`config.mk`:
```
export PLATFORM = ihp-sg13g2
export DESIGN_NAME = sd_image_writer
export DESIGN_NICKNAME = d
export VERILOG_FILES = /design/src/rtl/sd_image_writer.sv
export SDC_FILE = /design/constraint.sdc
export NUM_CORES = 1
export LEC_CHECK = 0
export ABC_CLOCK_PERIOD_IN_PS = 3400
export BUFFER_PORTS_ARGS = -buffer_cell sg13g2_buf_2
export CAP_MARGIN = 5
export CORE_MARGIN = 22
export CORE_UTILIZATION = 64
export CTS_CLUSTER_SIZE = 4
export DETAILED_ROUTE_END_ITERATION = 8
export PLACE_DENSITY = 0.94
export SETUP_SLACK_MARGIN = 0.1
export SKIP_CTS_REPAIR_TIMING = 1
export SLEW_MARGIN = 25
export SYNTH_ARGS = -nofsm -noshare
export SYNTH_HDL_FRONTEND = slang
export SYNTH_SLANG_ARGS = --single-unit
```
`constraint.sdc`:
```
create_clock -name clk_i -period 3.4 [get_ports clk_i]
set_clock_uncertainty 0.05 [all_clocks]
set_input_delay 0.34 -clock clk_i [delete_from_list [all_inputs] [get_ports clk_i]]
set_output_delay 0.34 -clock clk_i [all_outputs]
set_load 0.05 [all_outputs]
```
`src/rtl/sd_image_writer.sv`:
```
// Purpose : streams one 76800-pixel frame-buffer image to an initialised SDHC card as CMD24 single-block writes.
// Latency : roughly 530 byte exchanges per block (command, R1, token, 512 data bytes, CRC, response, busy).
// Backpress: one byte in flight on the SPI engine; each next byte waits for spi_done_i of the previous one.
//
// Ports:
//   clk_i, reset_i                  clock, synchronous active-high reset
//   start_i, image_index_i          start pulse and image slot (sampled on an accepted start)
//   busy_o, done_o, error_o         status; done/error hold until the next accepted start
//   err_code_o                      1 = R1 bad/timeout, 2 = data response rejected, 3 = busy timeout
//   fb_addr_o, fb_data_i            frame-buffer read port (data valid one cycle after the address)
//   spi_cs_n_o                      card chip select, active low
//   spi_start_o, spi_data_in_o      byte launch pulse and byte to transmit
//   spi_done_i, spi_data_out_i      byte complete pulse and received byte
module sd_image_writer #(
   parameter int BLOCKS_PER_IMAGE = 300,
   parameter int R1_TIMEOUT       = 8,
   parameter int BUSY_TIMEOUT     = 65535
) (
   input  logic        clk_i,
   input  logic        reset_i,
   input  logic        start_i,
   input  logic [1:0]  image_index_i,
   output logic        busy_o,
   output logic        done_o,
   output logic        error_o,
   output logic [1:0]  err_code_o,
   output logic [16:0] fb_addr_o,
   input  logic [15:0] fb_data_i,
   output logic        spi_cs_n_o,
   output logic        spi_start_o,
   output logic [7:0]  spi_data_in_o,
   input  logic        spi_done_i,
   input  logic [7:0]  spi_data_out_i
);

   typedef enum logic [3:0] {
      S_IDLE, S_CMD, S_R1, S_GAP, S_TOKEN, S_FETCH, S_DATA_HI, S_DATA_LO,
      S_CRC, S_DRESP, S_BUSY, S_NEXT, S_DONE, S_ERROR
   } state_t;

   localparam logic [16:0] R1_LAST   = 17'(R1_TIMEOUT - 1);
   localparam logic [16:0] BUSY_LAST = 17'(BUSY_TIMEOUT - 1);
   localparam logic [8:0]  BLK_LAST  = 9'(BLOCKS_PER_IMAGE - 1);

   state_t      state_q;
   logic        wait_q;        // a byte is outstanding on the SPI engine
   logic [1:0]  img_q;
   logic [8:0]  blk_q;
   logic [7:0]  pix_q;         // pixel_in_block
   logic [2:0]  cnt_q;         // byte index inside CMD / CRC
   logic [16:0] poll_q;        // R1 / busy poll counter
   logic [15:0] pix_dat_q;
   logic        busy_q;
   logic        done_q;
   logic        error_q;
   logic [1:0]  err_code_q;
   logic [16:0] fb_addr_q;
   logic        cs_n_q;
   logic        spi_start_q;
   logic [7:0]  spi_dat_q;

   logic [31:0] blk_addr_d;
   logic [7:0]  tx_byte_d;
   logic        byte_state_d;
   logic        rx_vld_d;

   assign blk_addr_d   = 32'(img_q) * 32'(BLOCKS_PER_IMAGE) + 32'(blk_q);
   assign byte_state_d = state_q inside {S_CMD, S_R1, S_GAP, S_TOKEN, S_DATA_HI,
                                         S_DATA_LO, S_CRC, S_DRESP, S_BUSY};
   // Only a spi_done that answers our own launch is acted upon.
   assign rx_vld_d     = wait_q && spi_done_i;

   always_comb begin
      tx_byte_d = 8'hFF;
      case (state_q)
         S_CMD: begin
            case (cnt_q)
               3'd0:    tx_byte_d = 8'h58;
               3'd1:    tx_byte_d = blk_addr_d[31:24];
               3'd2:    tx_byte_d = blk_addr_d[23:16];
               3'd3:    tx_byte_d = blk_addr_d[15:8];
               3'd4:    tx_byte_d = blk_addr_d[7:0];
               default: tx_byte_d = 8'hFF;
            endcase
         end
         S_TOKEN:   tx_byte_d = 8'hFE;
         S_DATA_HI: tx_byte_d = pix_dat_q[15:8];
         S_DATA_LO: tx_byte_d = pix_dat_q[7:0];
         default:   tx_byte_d = 8'hFF;
      endcase
   end

   always_ff @(posedge clk_i) begin
      if (reset_i) begin
         state_q     <= S_IDLE;
         wait_q      <= 1'b0;
         img_q       <= 2'd0;
         blk_q       <= 9'd0;
         pix_q       <= 8'd0;
         cnt_q       <= 3'd0;
         poll_q      <= 17'd0;
         pix_dat_q   <= 16'd0;
         busy_q      <= 1'b0;
         done_q      <= 1'b0;
         error_q     <= 1'b0;
         err_code_q  <= 2'd0;
         fb_addr_q   <= 17'd0;
         cs_n_q      <= 1'b1;
         spi_start_q <= 1'b0;
         spi_dat_q   <= 8'hFF;
      end else begin
         spi_start_q <= 1'b0;

         // Launch the current state's byte whenever nothing is in flight.
         if (byte_state_d && !wait_q) begin
            spi_start_q <= 1'b1;
            spi_dat_q   <= tx_byte_d;
            wait_q      <= 1'b1;
            if (state_q == S_TOKEN)
               fb_addr_q <= {blk_q, 8'h00};
            // Present the next pixel address while the low byte is still on the
            // wire, so the registered RAM output is settled by the FETCH cycle.
            if (state_q == S_DATA_LO && pix_q != 8'hFF)
               fb_addr_q <= {blk_q, pix_q + 8'd1};
         end

         if (rx_vld_d)
            wait_q <= 1'b0;

         case (state_q)
            S_IDLE, S_DONE, S_ERROR: begin
               if (start_i) begin
                  img_q      <= image_index_i;
                  blk_q      <= 9'd0;
                  done_q     <= 1'b0;
                  error_q    <= 1'b0;
                  err_code_q <= 2'd0;
                  busy_q     <= 1'b1;
                  cs_n_q     <= 1'b0;
                  cnt_q      <= 3'd0;
                  wait_q     <= 1'b0;
                  state_q    <= S_CMD;
               end
            end

            S_CMD: begin
               if (rx_vld_d) begin
                  if (cnt_q == 3'd5) begin
                     cnt_q   <= 3'd0;
                     poll_q  <= 17'd0;
                     state_q <= S_R1;
                  end else begin
                     cnt_q <= cnt_q + 3'd1;
                  end
               end
            end

            S_R1: begin
               if (rx_vld_d) begin
                  if (spi_data_out_i == 8'h00) begin
                     state_q <= S_GAP;
                  end else if (spi_data_out_i != 8'hFF || poll_q == R1_LAST) begin
                     state_q    <= S_ERROR;
                     busy_q     <= 1'b0;
                     error_q    <= 1'b1;
                     cs_n_q     <= 1'b1;
                     err_code_q <= 2'd1;
                  end else begin
                     poll_q <= poll_q + 17'd1;
                  end
               end
            end

            S_GAP: begin
               if (rx_vld_d)
                  state_q <= S_TOKEN;
            end

            S_TOKEN: begin
               if (rx_vld_d) begin
                  pix_q   <= 8'd0;
                  state_q <= S_FETCH;
               end
            end

            S_FETCH: begin
               pix_dat_q <= fb_data_i;
               state_q   <= S_DATA_HI;
            end

            S_DATA_HI: begin
               if (rx_vld_d)
                  state_q <= S_DATA_LO;
            end

            S_DATA_LO: begin
               if (rx_vld_d) begin
                  if (pix_q != 8'hFF) begin
                     pix_q   <= pix_q + 8'd1;
                     state_q <= S_FETCH;
                  end else begin
                     cnt_q   <= 3'd0;
                     state_q <= S_CRC;
                  end
               end
            end

            S_CRC: begin
               if (rx_vld_d) begin
                  if (cnt_q == 3'd1)
                     state_q <= S_DRESP;
                  else
                     cnt_q <= cnt_q + 3'd1;
               end
            end

            S_DRESP: begin
               if (rx_vld_d) begin
                  if (spi_data_out_i[4:0] == 5'b00101) begin
                     poll_q  <= 17'd0;
                     state_q <= S_BUSY;
                  end else begin
                     state_q    <= S_ERROR;
                     busy_q     <= 1'b0;
                     error_q    <= 1'b1;
                     cs_n_q     <= 1'b1;
                     err_code_q <= 2'd2;
                  end
               end
            end

            S_BUSY: begin
               if (rx_vld_d) begin
                  if (spi_data_out_i != 8'h00) begin
                     state_q <= S_NEXT;
                  end else if (poll_q == BUSY_LAST) begin
                     state_q    <= S_ERROR;
                     busy_q     <= 1'b0;
                     error_q    <= 1'b1;
                     cs_n_q     <= 1'b1;
                     err_code_q <= 2'd3;
                  end else begin
                     poll_q <= poll_q + 17'd1;
                  end
               end
            end

            S_NEXT: begin
               if (blk_q == BLK_LAST) begin
                  state_q <= S_DONE;
                  busy_q  <= 1'b0;
                  done_q  <= 1'b1;
                  cs_n_q  <= 1'b1;
               end else begin
                  blk_q   <= blk_q + 9'd1;
                  cnt_q   <= 3'd0;
                  state_q <= S_CMD;
               end
            end

            default: state_q <= S_IDLE;
         endcase
      end
   end

   assign busy_o        = busy_q;
   assign done_o        = done_q;
   assign error_o       = error_q;
   assign err_code_o    = err_code_q;
   assign fb_addr_o     = fb_addr_q;
   assign spi_cs_n_o    = cs_n_q;
   assign spi_start_o   = spi_start_q;
   assign spi_data_in_o = spi_dat_q;

endmodule

```
`ihp-sg13g2_excerpts/config.mk`:
```
# Excerpt of ihp-sg13g2/config.mk
# A value set with ?= is a default, which the design's own settings replace.
export DONT_USE_CELLS += \
sg13g2_lgcp_1 \
sg13g2_sighold \
sg13g2_slgcp_1 \
sg13g2_dfrbp_2
export IO_PLACER_V ?= Metal2
export IO_PLACER_H ?= Metal3
export CORE_MARGIN ?= 17.5
export PLACE_DENSITY ?= 0.65
export MIN_ROUTING_LAYER    ?= Metal2
export MAX_ROUTING_LAYER    ?= Metal5
```
`ihp-sg13g2_excerpts/tech.lef`:
```
# Excerpt of ihp-sg13g2/lef/sg13g2_tech.lef
LAYER Metal1
  TYPE ROUTING ;
  DIRECTION HORIZONTAL ;
  PITCH 0.42 ;
  WIDTH 0.16 ;
END Metal1
LAYER Metal2
  TYPE ROUTING ;
  DIRECTION VERTICAL ;
  PITCH 0.48 ;
  WIDTH 0.20 ;
END Metal2
LAYER Metal3
  TYPE ROUTING ;
  DIRECTION HORIZONTAL ;
  PITCH 0.42 ;
  WIDTH 0.20 ;
END Metal3
LAYER Metal4
  TYPE ROUTING ;
  DIRECTION VERTICAL ;
  PITCH 0.48 ;
  WIDTH 0.20 ;
END Metal4
LAYER Metal5
  TYPE ROUTING ;
  DIRECTION HORIZONTAL ;
  PITCH 0.42 ;
  WIDTH 0.20 ;
END Metal5
# Excerpt of ihp-sg13g2/lef/sg13g2_stdcell.lef
SITE CoreSite
  CLASS CORE ;
  SIZE 0.48 BY 3.78 ;
END CoreSite
```
`ihp-sg13g2_excerpts/setRC.tcl`:
```
# Excerpt of ihp-sg13g2/setRC.tcl
# Resistance in kohm and capacitance in pF, per um of wire. Final timing uses extracted values instead.
set_layer_rc -layer Metal2 -resistance 2.53519E-03 -capacitance 1.69121E-04
set_layer_rc -layer Metal3 -resistance 1.54329E-03 -capacitance 1.82832E-04
set_layer_rc -layer Metal4 -resistance 6.31424E-04 -capacitance 1.66454E-04
set_layer_rc -layer Metal5 -resistance 6.84051E-04 -capacitance 8.57431E-05
set_wire_rc -signal -resistance 2.07259E-03 -capacitance 1.73072E-04
set_wire_rc -clock -resistance 2.48603E-03 -capacitance 1.44812E-04
```
`ihp-sg13g2_excerpts/cells.lib`:
```
/* Excerpt of the cell library that the flow read, with its values unchanged. It holds, for a
   selection of cell families, the type with the most total area after synthesis (run 1). It also
   covers part of the worst setup path after synthesis (run 1). Delay tables are given for some arcs
   of that path, cut to the rows and columns near its slews and loads. Other cells, attributes and
   tables are omitted. */
/* ihp-sg13g2/lib/sg13g2_stdcell_typ_1p20V_25C.lib */
library (sg13g2_stdcell_typ_1p20V_25C) {
  delay_model : table_lookup;
  capacitive_load_unit (1,pf);
  leakage_power_unit : "1pW";
  time_unit : "1ns";
  voltage_unit : "1V";
  nom_temperature : 25;
  nom_voltage : 1.2;
  operating_conditions (sg13g2_stdcell_typ_1p20V_25C) {
    process : 1;
    temperature : 25;
    voltage : 1.2;
  }
  lu_table_template (TIMING_DELAY_7x7ds1) {
    variable_1 : input_net_transition;
    variable_2 : total_output_net_capacitance;
  }
  cell (sg13g2_a21oi_1) {
    area : 9.072;
    cell_leakage_power : 114.477;
    pin (Y) {
      direction : "output";
      function : "!((A1*A2)+B1)";
    }
    pin (A1) {
      direction : "input";
      capacitance : 0.00301392;
      rise_capacitance : 0.00298592;
      fall_capacitance : 0.00304192;
    }
    pin (A2) {
      direction : "input";
      capacitance : 0.00304949;
      rise_capacitance : 0.00309582;
      fall_capacitance : 0.00300316;
    }
    pin (B1) {
      direction : "input";
      capacitance : 0.00287829;
      rise_capacitance : 0.0029488;
      fall_capacitance : 0.00280779;
    }
  }
  cell (sg13g2_and2_1) {
    area : 9.072;
    pin (X) {
      direction : "output";
      function : "(A*B)";
      timing () {
        related_pin : "B";
        timing_sense : positive_unate;
        timing_type : combinational;
        cell_rise (TIMING_DELAY_7x7ds1) {
          index_1 ("0.0186, 0.0966, 0.174");
          index_2 ("0.001, 0.0234");
          values ( \
            "0.0708644, 0.139707", \
            "0.101782, 0.171414", \
            "0.12286, 0.19369" \
          );
        }
      }
    }
    pin (A) {
      direction : "input";
      capacitance : 0.00254256;
      rise_capacitance : 0.00254437;
      fall_capacitance : 0.00254074;
    }
    pin (B) {
      direction : "input";
      capacitance : 0.00253612;
      rise_capacitance : 0.0025895;
      fall_capacitance : 0.00248274;
    }
  }
  cell (sg13g2_buf_2) {
    area : 9.072;
    pin (X) {
      direction : "output";
      function : "A";
      timing () {
        related_pin : "A";
        timing_sense : positive_unate;
        timing_type : combinational;
        cell_fall (TIMING_DELAY_7x7ds1) {
          index_1 ("0.0186, 0.0966");
          index_2 ("0.001, 0.0468");
          values ( \
            "0.0610477, 0.122568", \
            "0.0973287, 0.160149" \
          );
        }
      }
    }
    pin (A) {
      direction : "input";
      capacitance : 0.00261926;
      rise_capacitance : 0.002663;
      fall_capacitance : 0.00257552;
    }
  }
  cell (sg13g2_dfrbpq_1) {
    area : 48.9888;
    cell_leakage_power : 510.516;
    pin (Q) {
      direction : "output";
      function : "IQ";
    }
    pin (CLK) {
      direction : "input";
      capacitance : 0.00276968;
      rise_capacitance : 0.00296935;
      fall_capacitance : 0.00253673;
    }
    pin (D) {
      direction : "input";
      capacitance : 0.00141962;
      rise_capacitance : 0.00140953;
      fall_capacitance : 0.00142972;
    }
    pin (RESET_B) {
      direction : "input";
      capacitance : 0.00508666;
      rise_capacitance : 0.00509659;
      fall_capacitance : 0.00507838;
    }
    ff (IQ,IQN) {
      clear : "RESET_B'";
      clocked_on : "CLK";
      next_state : "D";
    }
  }
  cell (sg13g2_nand2_1) {
    area : 7.2576;
    cell_leakage_power : 81.2456;
    pin (Y) {
      direction : "output";
      function : "!(A*B)";
    }
    pin (A) {
      direction : "input";
      capacitance : 0.00288593;
      rise_capacitance : 0.00292764;
      fall_capacitance : 0.00284422;
    }
    pin (B) {
      direction : "input";
      capacitance : 0.00297812;
      rise_capacitance : 0.00309603;
      fall_capacitance : 0.0028602;
    }
  }
  cell (sg13g2_nand3_1) {
    area : 9.072;
    pin (Y) {
      direction : "output";
      function : "!(A*B*C)";
      timing () {
        related_pin : "C";
        timing_sense : negative_unate;
        timing_type : combinational;
        cell_fall (TIMING_DELAY_7x7ds1) {
          index_1 ("0.0186, 0.0966");
          index_2 ("0.001, 0.0234");
          values ( \
            "0.0571511, 0.192513", \
            "0.0828929, 0.223763" \
          );
        }
      }
    }
    pin (A) {
      direction : "input";
      capacitance : 0.00287977;
      rise_capacitance : 0.00291574;
      fall_capacitance : 0.0028438;
    }
    pin (B) {
      direction : "input";
      capacitance : 0.00300949;
      rise_capacitance : 0.00311491;
      fall_capacitance : 0.00290407;
    }
    pin (C) {
      direction : "input";
      capacitance : 0.00297917;
      rise_capacitance : 0.00310025;
      fall_capacitance : 0.00285809;
    }
  }
  cell (sg13g2_nor4_2) {
    area : 21.7728;
    pin (Y) {
      direction : "output";
      function : "!(A+B+C+D)";
      timing () {
        related_pin : "A";
        timing_sense : negative_unate;
        timing_type : combinational;
        cell_rise (TIMING_DELAY_7x7ds1) {
          index_1 ("0.0186, 0.0966");
          index_2 ("0.001, 0.0468, 0.078");
          values ( \
            "0.111204, 0.386114, 0.570494", \
            "0.13666, 0.41212, 0.597162" \
          );
        }
      }
    }
    pin (A) {
      direction : "input";
      capacitance : 0.00575888;
      rise_capacitance : 0.00569235;
      fall_capacitance : 0.0058254;
    }
    pin (B) {
      direction : "input";
      capacitance : 0.00571716;
      rise_capacitance : 0.00569981;
      fall_capacitance : 0.0057345;
    }
    pin (C) {
      direction : "input";
      capacitance : 0.00567206;
      rise_capacitance : 0.00570015;
      fall_capacitance : 0.00564397;
    }
    pin (D) {
      direction : "input";
      capacitance : 0.00553397;
      rise_capacitance : 0.00571868;
      fall_capacitance : 0.00534926;
    }
  }
  cell (sg13g2_o21ai_1) {
    area : 9.072;
    pin (Y) {
      direction : "output";
      function : "!((A1+A2)*B1)";
      timing () {
        related_pin : "A1";
        timing_sense : negative_unate;
        timing_type : combinational;
        cell_rise (TIMING_DELAY_7x7ds1) {
          index_1 ("0.0186, 0.0966");
          index_2 ("0.001, 0.0234");
          values ( \
            "0.0668415, 0.223627", \
            "0.0953483, 0.256032" \
          );
        }
      }
    }
    pin (A1) {
      direction : "input";
      capacitance : 0.00337155;
      rise_capacitance : 0.00346418;
      fall_capacitance : 0.00327892;
    }
    pin (A2) {
      direction : "input";
      capacitance : 0.0033406;
      rise_capacitance : 0.00352754;
      fall_capacitance : 0.00315366;
    }
    pin (B1) {
      direction : "input";
      capacitance : 0.00320963;
      rise_capacitance : 0.00329962;
      fall_capacitance : 0.00311964;
    }
  }
  cell (sg13g2_or4_1) {
    area : 14.5152;
    pin (X) {
      direction : "output";
      function : "(A+B+C+D)";
      timing () {
        related_pin : "D";
        timing_sense : positive_unate;
        timing_type : combinational;
        cell_fall (TIMING_DELAY_7x7ds1) {
          index_1 ("0.0186, 0.0966");
          index_2 ("0.001, 0.0234");
          values ( \
            "0.140717, 0.227439", \
            "0.166576, 0.253652" \
          );
        }
      }
    }
    pin (A) {
      direction : "input";
      capacitance : 0.00258785;
      rise_capacitance : 0.00260102;
      fall_capacitance : 0.00257468;
    }
    pin (B) {
      direction : "input";
      capacitance : 0.00249715;
      rise_capacitance : 0.00253225;
      fall_capacitance : 0.00246206;
    }
    pin (C) {
      direction : "input";
      capacitance : 0.00246439;
      rise_capacitance : 0.00251537;
      fall_capacitance : 0.00241342;
    }
    pin (D) {
      direction : "input";
      capacitance : 0.00238229;
      rise_capacitance : 0.00248657;
      fall_capacitance : 0.00227801;
    }
  }
}
```
# Word level (Yosys, flattened, before mapping)
# Cells that the tools add are included.
[classes]
multipliers = 1
muxes = 90
eq_ne = 51
n_reduce_logical = 28
add_sub_neg = 5
[ops]
columns = ["cell", "n"]
rows = [
  ["two-way mux 17 bit", 12],
  ["two-way mux 4 bit", 18],
  ["one-hot mux 17 bit (4 select lines)", 1],
  ["one-hot mux 4 bit (12 select lines)", 1],
  ["one-hot mux 8 bit (5 select lines)", 1],
  ["inequality test 2 bit (second input constant)", 19],
  ["one-hot mux 8 bit (4 select lines)", 1],
  ["two-way mux 3 bit", 9],
  ["two-way mux 1 bit", 25],
  ["equality test 4 bit (second input constant)", 6],
  ["two-way mux 8 bit", 3],
  ["AND reduction 11 bit", 2],
  ["two-way mux 2 bit", 9],
  ["two-way mux 9 bit", 2],
  ["one-hot mux 9 bit (2 select lines)", 1],
  ["adder 17 x 1 -> 17 bit (second input constant)", 1],
  ["equality test 17 x 16 -> 1 bit (second input constant)", 1],
  ["equality test 17 x 3 -> 1 bit (second input constant)", 1],
  ["equality test 4 x 3 -> 1 bit (second input constant)", 4],
  ["inequality test 8 bit (second input constant)", 2],
  ["one-hot mux 8 bit (2 select lines)", 1],
  ["one-hot mux 3 bit (5 select lines)", 1],
  ["AND reduction 14 bit", 1],
  ["adder 11 x 9 -> 12 bit", 1],
  ["other kinds (34)", 52],
]
[word_totals]
word_cells = 191
input_bits = 30
output_inout_bits = 32
register_bits = 92

# Logic depth before layout (Yosys ltp)
# Gate-level depths: netlist (run 1).
[depth]
word_depth = 7
ltp_mapped = 11
depth_no_buf = 7

# Least setup slack after synthesis (run 1)
# OpenSTA, ideal clock, no wires.
[synth_timing]
kind = "input -> register"
startpoint = "input spi_data_out_i[5]"
endpoint = "register poll_q[9]"
required_time_ns = 3.226
n_path_buf = 2
slack_ns = 1.811
cell_stages = 9
arrival_ns = 1.415
cell_sequence = "nor4_2 > a21oi_1 > o21ai_1 > and2_1 > buf_2 > nand3_1 > buf_2 > or4_1 > a21oi_1"
[synth_between]
elab_chain_cells = 4
[synth_rtl]
columns = ["item", "line_no", "rtl"]
rows = [
  ["start: declaration", "33", "input logic [7:0] spi_data_out_i"],
  ["inequality test 8 bit", "162", "end else if (spi_data_out_i != 8'hFF || poll_q == R1_LAST) begin"],
  ["logical OR 1 bit", "162", ""],
  ["inequality test 2 bit (no source line)", "-", ""],
  ["AND reduction 11 bit (no source line) *", "-", ""],
  ["end signal: assignment", "169", "poll_q <= poll_q + 17'd1;"],
  ["end signal: assignment", "243", "poll_q <= poll_q + 17'd1;"],
  ["end: declaration", "51", "logic [16:0] poll_q;"],
]
# Every way passes the cells marked *; elsewhere a longest branch is shown, timed or not.
# A chain may end at the register's enable or synchronous reset.

# Worst setup path after layout (run 1)
[layout_timing]
startpoint = "register state_q[2]"
endpoint = "register fb_addr_q[15], in the netlist fb_addr_o[15]"
[layout_between]
elab_chain_cells = 4
[layout_rtl]
columns = ["item", "line_no", "rtl"]
rows = [
  ["start: declaration", "45", "state_t state_q;"],
  ["start signal: assignment", "95", "state_q <= S_IDLE;"],
  ["start signal: assignment", "142", "state_q <= S_CMD;"],
  ["start signal: assignment", "151", "state_q <= S_R1;"],
  ["equality test 4 x 1 -> 1 bit, or another cell as far along", "68", "assign byte_state_d = state_q inside {S_CMD, S_R1, S_GAP, S_TOKEN, S_DATA_HI,"],
  ["nonzero test 9 bit or logical AND 1 bit (tied branches)", "68, 123", ""],
  ["logical AND 1 bit or nonzero test 2 bit (tied branches)", "-", ""],
  ["AND reduction 2 bit (no source line)", "-", ""],
  ["end signal: assignment", "120", "fb_addr_q <= {blk_q, 8'h00};"],
  ["end signal: assignment", "124", "fb_addr_q <= {blk_q, pix_q + 8'd1};"],
  ["end: declaration", "57", "logic [16:0] fb_addr_q;"],
]
# Parallel ways exist; a longest one is shown, timed or not.

# Use of the excerpt's cells after synthesis (run 1)
[synth_cells_by_type]
columns = ["lib_cell", "n", "total_area_um2"]
rows = [
  ["dfrbpq_1", 92, 4507.0],
  ["a21oi_1", 81, 734.8],
  ["nand2_1", 92, 667.7],
  ["o21ai_1", 72, 653.2],
  ["nand3_1", 36, 326.6],
  ["and2_1", 30, 272.2],
  ["buf_2", 18, 163.3],
  ["nor4_2", 4, 87.1],
  ["or4_1", 4, 58.1],
  ["types not in the excerpt (28)", 333, 3356.2],
  ["all cells", 762, 10826.1],
]

# Worst setup path after synthesis (run 1), arc by arc
# OpenSTA, ideal clock, no wires.
[synth_path_start]
kind = "input -> register"
port_arrival_ns = 0.3400
[synth_path_arcs]
columns = ["lib_cell", "pins", "edges", "in_slew_ns", "load_pF", "arc_delay_ns", "out_arrival_ns"]
rows = [
  ["nor4_2", "A -> Y", "fall -> rise", 0.0000, 0.0119, 0.1703, 0.5103],
  ["a21oi_1", "A2 -> Y", "rise -> fall", 0.1596, 0.0033, 0.0995, 0.6099],
  ["o21ai_1", "A1 -> Y", "fall -> rise", 0.0638, 0.0119, 0.1610, 0.7709],
  ["and2_1", "B -> X", "rise -> rise", 0.1541, 0.0027, 0.1227, 0.8936],
  ["buf_2", "A -> X", "rise -> rise", 0.0285, 0.0277, 0.1018, 0.9954],
  ["nand3_1", "C -> Y", "rise -> fall", 0.0672, 0.0026, 0.0830, 1.0784],
  ["buf_2", "A -> X", "fall -> fall", 0.0689, 0.0215, 0.1124, 1.1908],
  ["or4_1", "D -> X", "fall -> fall", 0.0466, 0.0030, 0.1578, 1.3485],
  ["a21oi_1", "A2 -> Y", "fall -> rise", 0.0424, 0.0014, 0.0660, 1.4145],
]
[synth_capture]
arrival_ns = 1.4145
required_time_ns = 3.2258
slack_ns = 1.8113

==> flow_summary.json, run 1 <==
{
  "status": "finished, violations left",
  "failed_checks": "fanout limit",
  "slowest_delay_ns": 0.43,
  "htreeDepth": 4,
  "grt_max_degree": 17,
  "critical_path_peak_fanout": 8,
  "clk_latency_ns": 0.34,
  "drt_pass1_iterations": 4,
  "n_antenna_cell": 0,
  "fin_util_pct": 73.6,
  "grt_util_metal4_pct": 0.582,
  "die_y_um": 174,
  "power.net_switching_mw": 0.908,
  "clkSlewWorstSetupHoldPaths_ns": 0.04,
  "worstMarginPinSlew_ns": 0.442,
  "critical-path-slowest-cell": "nand3_1",
  "total_via_count_after_detailed_routing": 5898,
  "gp_routability_congestion": 0.550,
  "leakagePower_nw": 335,
  "register_area_um2": 4510,
  "number_of_antenna_violations_at_the_first_check_in_global_routing": 0,
  "portion_of_total_power_attributed_to_combinational_logic_pct": 28.1,
  "via_per_inst": 6.43,
  "number_of_max_fanout_violations_in_the_final_report": 1,
  "post-route-period-util_pct": 70.1,
  "timing_max_transition_violations_final": 0,
  "worstPathCellList": "buf_1, buf_1, nand2_1, a21oi_1, nor3_1, nand3_1, buf_1, buf_1, mux2_1, and2_1",
  "grt-ovfl-total": 0,
  "timing.fmax_ghz": 0.420,
  "num_rows": 34,
  "filler_cell_count": 770,
  "power.sequential.fraction_pct": 51.4,
  "dp.cells": 896,
  "root_buffer": "buf_4",
  "timing.final.setup_violations": 0,
  "floorplan.core_area_um2": 16700,
  "timing.hold.worst.class": "input pin to flip-flop",
  "use_metal2_pct": 28.0,
  "tap_cells": 0,
  "cts_tree": "built",
  "top_usage_layer": "Metal2",
  "post_drt_wl_per_cell_um": 24.5,
  "critical_path.most_common_cell": "buf_1",
  "p_per_area_nw_per_um2": 256,
  "critPathArrivalTime_ns": 2.56,
  "syn_inst": 762,
  "remaining_drc_errors": 0,
  "fp.dieArea_um2": 30300,
  "drt_iter0_drc": 512,
  "worst-endpoint-required_ns": 3.58,
  "synth_warnings": 1,
  "maxSlewHeadroom_pct": 82.4,
  "multiInputGateArea_um2": 5610,
  "cap_viol_max_count": 0,
  "timing.critical_path.from_type": "flip-flop",
  "totalWireLength_mm": 22.5,
  "drive_above_1_share_pct": 9.81,
  "hold_violations": 0,
  "proportion_of_synthesized_chip_area_in_sequential_cells_pct": 41.6,
  "initial_core_util_pct": 65.0,
  "grt_pass1_vias": 5584,
  "timing.setup.critical_path_class": "flip-flop to flip-flop",
  "cts_inserted_buffers": 17,
  "grt.total_usage_pct": 10.1,
  "irDropWorstVdd_mv": 2.26,
  "power.switching_fraction_pct": 29.0,
  "setup_tns_ns": 0,
  "cts_sinks": 92,
  "detailed_place_hpwl_mm": 17.8,
  "clock_period_minus_final_worst_setup_slack_ns": 2.38,
  "power_report.internal_total_mw": 2.23,
  "synthToLayoutAreaGrowth_pct": 13.2,
  "power.clock.fraction_pct": 20.4,
  "cts_max_path_buffers": 2,
  "synthesis.area_um2": 10800,
  "port_buffers": 61,
  "grt_util_metal3_pct": 13.8,
  "nNetsFinal": 945,
  "grt_first_pass_wirelength_mm": 36.1,
  "layout.cells.non_filler": 917,
  "final_antenna_net_count": 0,
  "rsz0062_at_grt": "false",
  "reg2reg_slack_ns": 1.02,
  "floorplan.io_pins": 62,
  "critPathCaptureType": "flip-flop",
  "die_x_um": 174,
  "synth_area_per_cell_um2": 14.2,
  "synthDistinctLibCells": 37,
  "postSynthRegisterBits": 92
}
-- flip-flops by register name (all words and copies together) (netlist names), 2 cells and up --
| name | cells |
|---|---|
| spi_data_in_o | 8 |
| poll_q | 17 |
| state_q | 4 |
| err_code_o | 2 |
| fb_addr_o | 17 |
| blk_q | 9 |
| cnt_q | 3 |
| pix_dat_q | 16 |
| pix_q | 8 |
| img_q | 2 |
-- worst max-delay path: cells and delay by family, from the launching register on --
kind / cells / cell delay (ns)
AO/OA/AOI/OAI: 1 / 0.13
buffers and inverters: 4 / 0.72
flip-flops: 1 / 0.20
multiplexers: 1 / 0.16
AND/OR/NAND/NOR: 4 / 0.99
-- placed cells by master, fill, tap and decap left out, types with 6 or more instances in the layout --
master / Yosys / final
inv_1: 23 / 27
o21ai_1: 72 / 72
buf_8: 0 / 16
nand4_1: 9 / 9
nor2_1: 68 / 68
and2_1: 30 / 30
or3_1: 9 / 9
nand3b_1: 6 / 6
nand3_1: 36 / 36
a21oi_1: 81 / 81
nand2b_1: 22 / 22
buf_2: 18 / 61
xor2_1: 13 / 13
buf_1: 47 / 52
or2_1: 11 / 11
dfrbpq_1: 92 / 92
nor3_1: 21 / 21
a21o_1: 11 / 11
nor2b_1: 9 / 9
and3_1: 6 / 6
mux2_1: 19 / 19
tiehi: 1 / 92
a221oi_1: 9 / 9
a22oi_1: 11 / 11
nand2_1: 92 / 92
and4_1: 8 / 8
xnor2_1: 12 / 12
-- cell families after synthesis --
family | count (synthesis) | share of synthesized area (%)
other cells | 1 | 0.0670
flops | 92 | 41.6
compound gates | 185 | 16.6
xor+xnor | 25 | 3.35
buf+inv | 93 | 6.49
mux | 19 | 3.18
simple gates | 347 | 28.7
-- synth_stat cells (all sizes together) --
cell type  count  area [um^2]
nand4          9         98.0
nor4           9          142
nor3          23          223
nand2b        22          200
or4            5         74.4
inv           23          125
tiehi          1         7.26
nor2          69          504
and2          30          272
and3           6         76.2
a22oi         11          119
nor2b          9         81.6
or2           12          111
a221oi         9          131
xor2          13          189
xnor2         12          174
or3            9          114
a21oi         82          749
nand2         93          679
dfrbpq        92         4510
mux2          19          345
nand3b         6         76.2
and4           9          132
o21ai         72          653
nand3         36          327
a21o          11          140
buf           70          577
-- power by group through the flow --
| stage | logic (mW) | registers, mW | clock network (mW) |
|---|---|---|---|
| finish | 0.881 | 1.61 | 0.641 |
| CTS | 0.860 | 1.61 | 0.650 |
| global placement | 0.825 | 1.63 | 0 |
| detailed placement | 0.854 | 1.63 | 0 |
| global route | 0.950 | 1.62 | 0.691 |
| floorplan | 0.590 | 1.68 | 0 |
-- routing by layer --
metal   vias to the layer above  wire [um]
Metal1                     2912          -
Metal2                     2647      11600
Metal3                      335       9020
Metal4                        4       1840
Metal5                        -         17
-- layout make-up --
type | count | area share (%)
tie | 92 | 5.45
multi-input combinational | 576 | 45.8
clock inverter | 4 | 0.178
timing repair buffer | 113 | 7.60
inverter | 23 | 1.02
clock buffer | 17 | 3.20
sequential | 92 | 36.8
-- through the flow --
stage	power (mW)	area, um^2	setup WS [ns]	hold WS [ns]
floorplan	2.27	11500	1.81	0.225
global placement	2.45	11800	1.28	0.227
detailed placement	2.48	11800	1.10	0.228
CTS	3.12	12300	1.07	0.0972
global route	3.26	12300	0.890	0.0994
finish	3.13	12300	1.02	0.117
-- worst paths after layout --
path                           startpoint                    endpoint  cells after the start
hold / removal               fb_data_i[7]   pix_dat_q[7]$_SDFFE_PP0P_                      3
hold reg to reg       done_o$_SDFFE_PP0P_         done_o$_SDFFE_PP0P_                      2
setup reg to reg  state_q[2]$_SDFFE_PP0P_  fb_addr_o[15]$_SDFFE_PP0P_                     10
setup / recovery  state_q[2]$_SDFFE_PP0P_  fb_addr_o[15]$_SDFFE_PP0P_                     10
Power figures use the tool's default switching activity.
==> run 2, diff against run 1 <==
--- a/config.mk
+++ b/config.mk
@@ -5,14 +5,14 @@
 export SDC_FILE = /design/constraint.sdc
 export NUM_CORES = 1
 export LEC_CHECK = 0
-export ABC_CLOCK_PERIOD_IN_PS = 3400
+export ABC_CLOCK_PERIOD_IN_PS = 2190
 export BUFFER_PORTS_ARGS = -buffer_cell sg13g2_buf_2
 export CAP_MARGIN = 5
 export CORE_MARGIN = 22
-export CORE_UTILIZATION = 64
+export CORE_UTILIZATION = 54
 export CTS_CLUSTER_SIZE = 4
 export DETAILED_ROUTE_END_ITERATION = 8
-export PLACE_DENSITY = 0.94
+export PLACE_DENSITY = 0.85
 export SETUP_SLACK_MARGIN = 0.1
 export SKIP_CTS_REPAIR_TIMING = 1
 export SLEW_MARGIN = 25
==> constraint.sdc (replaced) <==
create_clock -name clk_i -period 2.19 [get_ports clk_i]
set_clock_uncertainty 0.05 [all_clocks]
set_input_delay 0.219 -clock clk_i [delete_from_list [all_inputs] [get_ports clk_i]]
set_output_delay 0.219 -clock clk_i [all_outputs]
set_load 0.05 [all_outputs]
==> run 2 against run 1 <==
- the flow still finishes with violations (fanout limit)
- die area up 14%
- global-route usage shrank 1.6 points
- maximum frequency increased by 33%
- count of clock-buffer cells in the layout unchanged
- largest cell class unchanged
- largest power group unchanged
==> flow_summary.json, run 2 (synthesized netlist as in run 1, its figures left out) <==
{
  "fp.dieArea_um2": 34400,
  "remaining_drc_errors": 0,
  "initial_core_util_pct": 54.9,
  "finalHoldWorstSlack_ns": 0.0444,
  "clk_latency_ns": 0.30,
  "drt_iter0_drc": 300,
  "timing.critical_path.from_type": "flip-flop",
  "final_antenna_net_count": 0,
  "leakagePower_nw": 493,
  "post_drt_wl_per_cell_um": 23.0,
  "cts_inserted_buffers": 17,
  "floorplan.io_pins": 62,
  "critPathCaptureType": "flip-flop",
  "n_antenna_cell": 0,
  "worst-endpoint-required_ns": 2.31,
  "timing.hold.worst.class": "input pin to flip-flop",
  "num_rows": 37,
  "grt.total_usage_pct": 8.53,
  "p_per_area_nw_per_um2": 431,
  "htreeDepth": 4,
  "power.switching_fraction_pct": 26.5,
  "multiInputGateArea_um2": 5610,
  "critPathArrivalTime_ns": 1.90,
  "detailed_place_hpwl_mm": 16.9,
  "filler_cell_count": 1064,
  "root_buffer": "buf_8",
  "drive_above_1_share_pct": 10.1,
  "rsz0062_at_grt": "false",
  "power.net_switching_mw": 1.45,
  "cts_sinks": 92,
  "most-common-layout-cells": "nand2_1 (92), dfrbpq_1 (92), tiehi (92)",
  "drt_pass1_iterations": 4,
  "port_buffers": 61,
  "timing_max_transition_violations_final": 0,
  "power.clock.fraction_pct": 29.4,
  "tap_cells": 0,
  "number_of_max_fanout_violations_in_the_final_report": 1,
  "hold_violations": 0,
  "timing.fmax_ghz": 0.559,
  "irDropWorstVdd_mv": 8.88,
  "clkSlewWorstSetupHoldPaths_ns": 0.03,
  "grt-ovfl-total": 0,
  "grt_pass1_vias": 5523,
  "totalWireLength_mm": 21.2,
  "cts_tree": "built",
  "timing.setup.critical_path_class": "flip-flop to flip-flop",
  "synthToLayoutAreaGrowth_pct": 17.1,
  "total_via_count_after_detailed_routing": 5502,
  "number_of_antenna_violations_at_the_first_check_in_global_routing": 0,
  "maxSlewHeadroom_pct": 85.1,
  "status": "finished, violations left",
  "timing.final.setup_violations": 0,
  "grt_first_pass_wirelength_mm": 34.2,
  "post-route-period-util_pct": 81.7,
  "die_x_um": 186,
  "grt_max_degree": 17,
  "portion_of_total_power_attributed_to_combinational_logic_pct": 24.5,
  "register_area_um2": 4510,
  "clock_period_minus_final_worst_setup_slack_ns": 1.79,
  "nNetsFinal": 953,
  "die_y_um": 186,
  "cts_max_path_buffers": 2,
  "cap_viol_max_count": 0,
  "via_per_inst": 5.95,
  "power_report.internal_total_mw": 4.01,
  "fin_util_pct": 64.2,
  "power.sequential.fraction_pct": 46.1,
  "failed_checks": "fanout limit",
  "post-layout-total-power_mw": 5.46,
  "critical_path_peak_fanout": 8,
  "gp_routability_congestion": 0.512,
  "floorplan.core_area_um2": 19700,
  "setup_tns_ns": 0,
  "worstMarginPinSlew_ns": 0.373
}
run 2: cell types whose count changed in the layout (fill, tap and decap cells not counted):
cell    change
buf_8      -15
buf_16     +16
buf_2       +3
buf_1       +5
buf_4       -1
run 2: path summary, 6_finish.rpt:
kind                                               from                   endpoint  slack (ns)  cells after the start
worst min-delay path                       fb_data_i[1]  pix_dat_q[1]$_SDFFE_PP0P_        0.04                      3
worst max register to register  state_q[0]$_SDFFE_PP0P_    state_q[1]$_SDFFE_PP0P_        0.40                      9
worst max-delay path            state_q[0]$_SDFFE_PP0P_    state_q[1]$_SDFFE_PP0P_        0.40                      9
worst min register to register  spi_cs_n_o$_SDFFE_PP1P_    spi_cs_n_o$_SDFFE_PP1P_        0.24                      2
run 2: critical path: stages (launching register included):
cell and delay, ns:
dfrbpq_1 0.24, buf_2 0.15, buf_1 0.19, inv_1 0.17, a21oi_1 0.10, a221oi_1 0.12, a22oi_1 0.12, and4_1 0.25
mux2_1 0.19, a21oi_1 0.08
run 2: area by class of cell:
cell class	instances	share of cell area [%]
flip-flops and latches	92	35.6
repair buffers	121	7.84
clock buffers	17	5.91
clock inverters	4	0.172
multi-input cells	576	44.3
tie cells	92	5.27
inverters	23	0.988
run 2: layer usage:
metal   routed length, um  track usage, %  up-vias
Metal1                  -               -     2914
Metal2              11200            21.4     2415
Metal3               9280            13.5      167
Metal4                751           0.119        6
Metal5                 36               0        -
run 2: power by group through the flow:
stage / Sequential [mW] / Clock (mW) / Combinational (mW)
3_5_place_dp: 2.54 / 0 / 1.32
6_report: 2.52 / 1.60 / 1.34
5_1_grt: 2.53 / 1.69 / 1.47
2_1_floorplan: 2.61 / 0 / 0.916
3_3_place_gp: 2.53 / 0 / 1.30
4_1_cts: 2.52 / 1.63 / 1.33
run 2: stage by stage:
stage / setup slack, ns / area (um^2) / instances
after global placement: 0.421 / 11900 / 904
after detailed placement: 0.365 / 11900 / 904
final: 0.400 / 12700 / 925
after CTS: 0.408 / 12700 / 925
after global routing: 0.243 / 12700 / 925
after floorplan: 0.699 / 11500 / 853
==> run 3, diff against run 2 <==
--- a/config.mk
+++ b/config.mk
@@ -5,7 +5,7 @@
 export SDC_FILE = /design/constraint.sdc
 export NUM_CORES = 1
 export LEC_CHECK = 0
-export ABC_CLOCK_PERIOD_IN_PS = 2190
+export ABC_CLOCK_PERIOD_IN_PS = 1500
 export BUFFER_PORTS_ARGS = -buffer_cell sg13g2_buf_2
 export CAP_MARGIN = 5
 export CORE_MARGIN = 22
==> constraint.sdc (replaced) <==
create_clock -name clk_i -period 1.5 [get_ports clk_i]
set_clock_uncertainty 0.05 [all_clocks]
set_input_delay 0.15 -clock clk_i [delete_from_list [all_inputs] [get_ports clk_i]]
set_output_delay 0.15 -clock clk_i [all_outputs]
set_load 0.05 [all_outputs]
==> run 3 against run 2 <==
- the flow finishes with violations (fanout limit, setup timing)
- register-to-register slack lost 0.41 ns
- clock power rose by 56%
- count of clock-buffer cells in the layout is 11 higher
- die area did not move
- non-clock buffer count up 144
- sequential cell count stayed put
- power grew 63%
- routed wire length increased by 25%
- combinational power rose by 100%
- cell area grew 16%
- utilization is 11 points higher
==> flow_summary.json, run 3 (synthesized netlist as in run 1, its figures left out) <==
{
  "root_buffer": "buf_8",
  "clkSlewWorstSetupHoldPaths_ns": 0.03,
  "critical_path_peak_fanout": 6,
  "drt_pass1_iterations": 5,
  "die_x_um": 186,
  "most-common-layout-cells": "buf_1 (145), buf_2 (93), tiehi (92)",
  "timing.final.setup_violations": 6,
  "critPathArrivalTime_ns": 1.64,
  "via_per_inst": 6.06,
  "fin_util_pct": 74.8,
  "grt-ovfl-total": 0,
  "final.setup.worst_slack_ns": -0.0133,
  "multiInputGateArea_um2": 5880,
  "power.switching_fraction_pct": 27.7,
  "grt.total_usage_pct": 9.01,
  "leakagePower_nw": 431,
  "floorplan.io_pins": 62,
  "hold_violations": 0,
  "totalWireLength_mm": 26.5,
  "critPathCaptureType": "flip-flop",
  "tap_cells": 0,
  "fin_area_um2": 14800,
  "drt_iter0_drc": 561,
  "post_drt_wl_per_cell_um": 24.5,
  "power.sequential.fraction_pct": 41.4,
  "grt_first_pass_wirelength_mm": 36.0,
  "placed_area_um2": 12600,
  "finalHoldWorstSlack_ns": 0.00611,
  "power.clock.fraction_pct": 28.1,
  "grt_util_metal4_pct": 0.0929,
  "register_area_um2": 4540,
  "cts_inserted_buffers": 17,
  "worstMarginPinSlew_ns": 0.296,
  "final_antenna_net_count": 0,
  "timing_max_transition_violations_final": 0,
  "detailed_place_hpwl_mm": 17.8,
  "die_y_um": 186,
  "use_metal2_pct": 23.6,
  "filler_cell_count": 797,
  "top_usage_layer": "Metal2",
  "number_of_antenna_violations_at_the_first_check_in_global_routing": 0,
  "timing.critical_path.from_type": "flip-flop",
  "irDropWorstVdd_mv": 12.4,
  "port_buffers": 61,
  "initial_core_util_pct": 54.9,
  "portion_of_total_power_attributed_to_combinational_logic_pct": 30.5,
  "fp.dieArea_um2": 34400,
  "maxSlewHeadroom_pct": 88.2,
  "cts_max_path_buffers": 2,
  "post-layout-total-power_mw": 8.92,
  "timing.hold.worst.class": "input pin to flip-flop",
  "total_via_count_after_detailed_routing": 6550,
  "rsz0062_at_grt": "true",
  "post-route-period-util_pct": 101,
  "num_rows": 37,
  "cts_sinks": 92,
  "p_per_area_nw_per_um2": 604,
  "clock_period_minus_final_worst_setup_slack_ns": 1.51,
  "cts_tree": "built",
  "commonest_non_fill_non_tap_cell_in_the_layout": "buf_1",
  "htreeDepth": 4,
  "number_of_max_fanout_violations_in_the_final_report": 1,
  "power_report.internal_total_mw": 6.44,
  "grt_max_degree": 17,
  "detailedPlace.worstSlack_ns": -0.117,
  "cap_viol_max_count": 0,
  "nNetsFinal": 1097,
  "power.net_switching_mw": 2.47,
  "worst-endpoint-required_ns": 1.63,
  "gp_routability_congestion": 0.528,
  "grt_pass1_vias": 5802,
  "timing.fmax_ghz": 0.661,
  "drive_above_1_share_pct": 20.7,
  "clk_latency_ns": 0.30,
  "remaining_drc_errors": 0,
  "timing.setup.critical_path_class": "flip-flop to flip-flop",
  "status": "finished, violations left",
  "n_antenna_cell": 0,
  "floorplan.core_area_um2": 19700,
  "failed_checks": "fanout limit, setup timing",
  "grt_util_metal3_pct": 13.5,
  "synthToLayoutAreaGrowth_pct": 36.4
}
[run 3: final cells by class]
| type | instances | share of cell area [%] |
|---|---|---|
| multi-input combinational | 576 | 39.9 |
| inverter | 23 | 0.897 |
| tie | 92 | 4.52 |
| timing repair buffer | 265 | 18.2 |
| sequential | 92 | 30.8 |
| clock inverter | 4 | 0.147 |
| clock buffer | 28 | 5.62 |
[run 3: power by group through the flow]
stage                     logic, mW  registers [mW]  clock network [mW]
final                          2.72            3.69                2.50
after global placement         2.08            3.69                   0
after CTS                      2.15            3.67                2.52
after detailed placement       2.12            3.70                   0
after global routing           2.91            3.70                2.62
after floorplan                1.38            3.81                   0
[run 3: final timing paths]
| path | from | end | slack (ns) | cells after the start |
|---|---|---|---|---|
| setup reg to reg | cnt_q[1]$_SDFFE_PP0P_ | poll_q[6]$_SDFFE_PP0P_ | -0.01 | 9 |
| hold / removal | reset_i | fb_addr_o[1]$_SDFFE_PP0P_ | 0.006 | 2 |
| hold reg to reg | done_o$_SDFFE_PP0P_ | done_o$_SDFFE_PP0P_ | 0.24 | 2 |
| setup / recovery | cnt_q[1]$_SDFFE_PP0P_ | poll_q[6]$_SDFFE_PP0P_ | -0.01 | 9 |
[run 3: worst max-delay path, cell delays in order, from the launching register on]
cell      delay (ns)
dfrbpq_1        0.18
nand3b_1        0.21
nor2_2          0.10
a21oi_2         0.04
a221oi_1        0.16
buf_2           0.15
buf_8           0.10
nand3_1         0.14
or3_1           0.19
a21oi_2         0.07
[run 3: routing by layer]
| metal | wire [um] | up-vias |
|---|---|---|
| Metal1 | - | 3219 |
| Metal5 | 76 | - |
| Metal3 | 10500 | 386 |
| Metal2 | 13700 | 2934 |
| Metal4 | 2180 | 11 |
[run 3: per-stage QoR]
step	setup TNS, ns	std cells
after floorplan	0	853
after global placement	-0.175	986
after detailed placement	-0.978	986
after CTS	-0.0962	1018
after global routing	-1.06	1080
final	-0.0517	1080
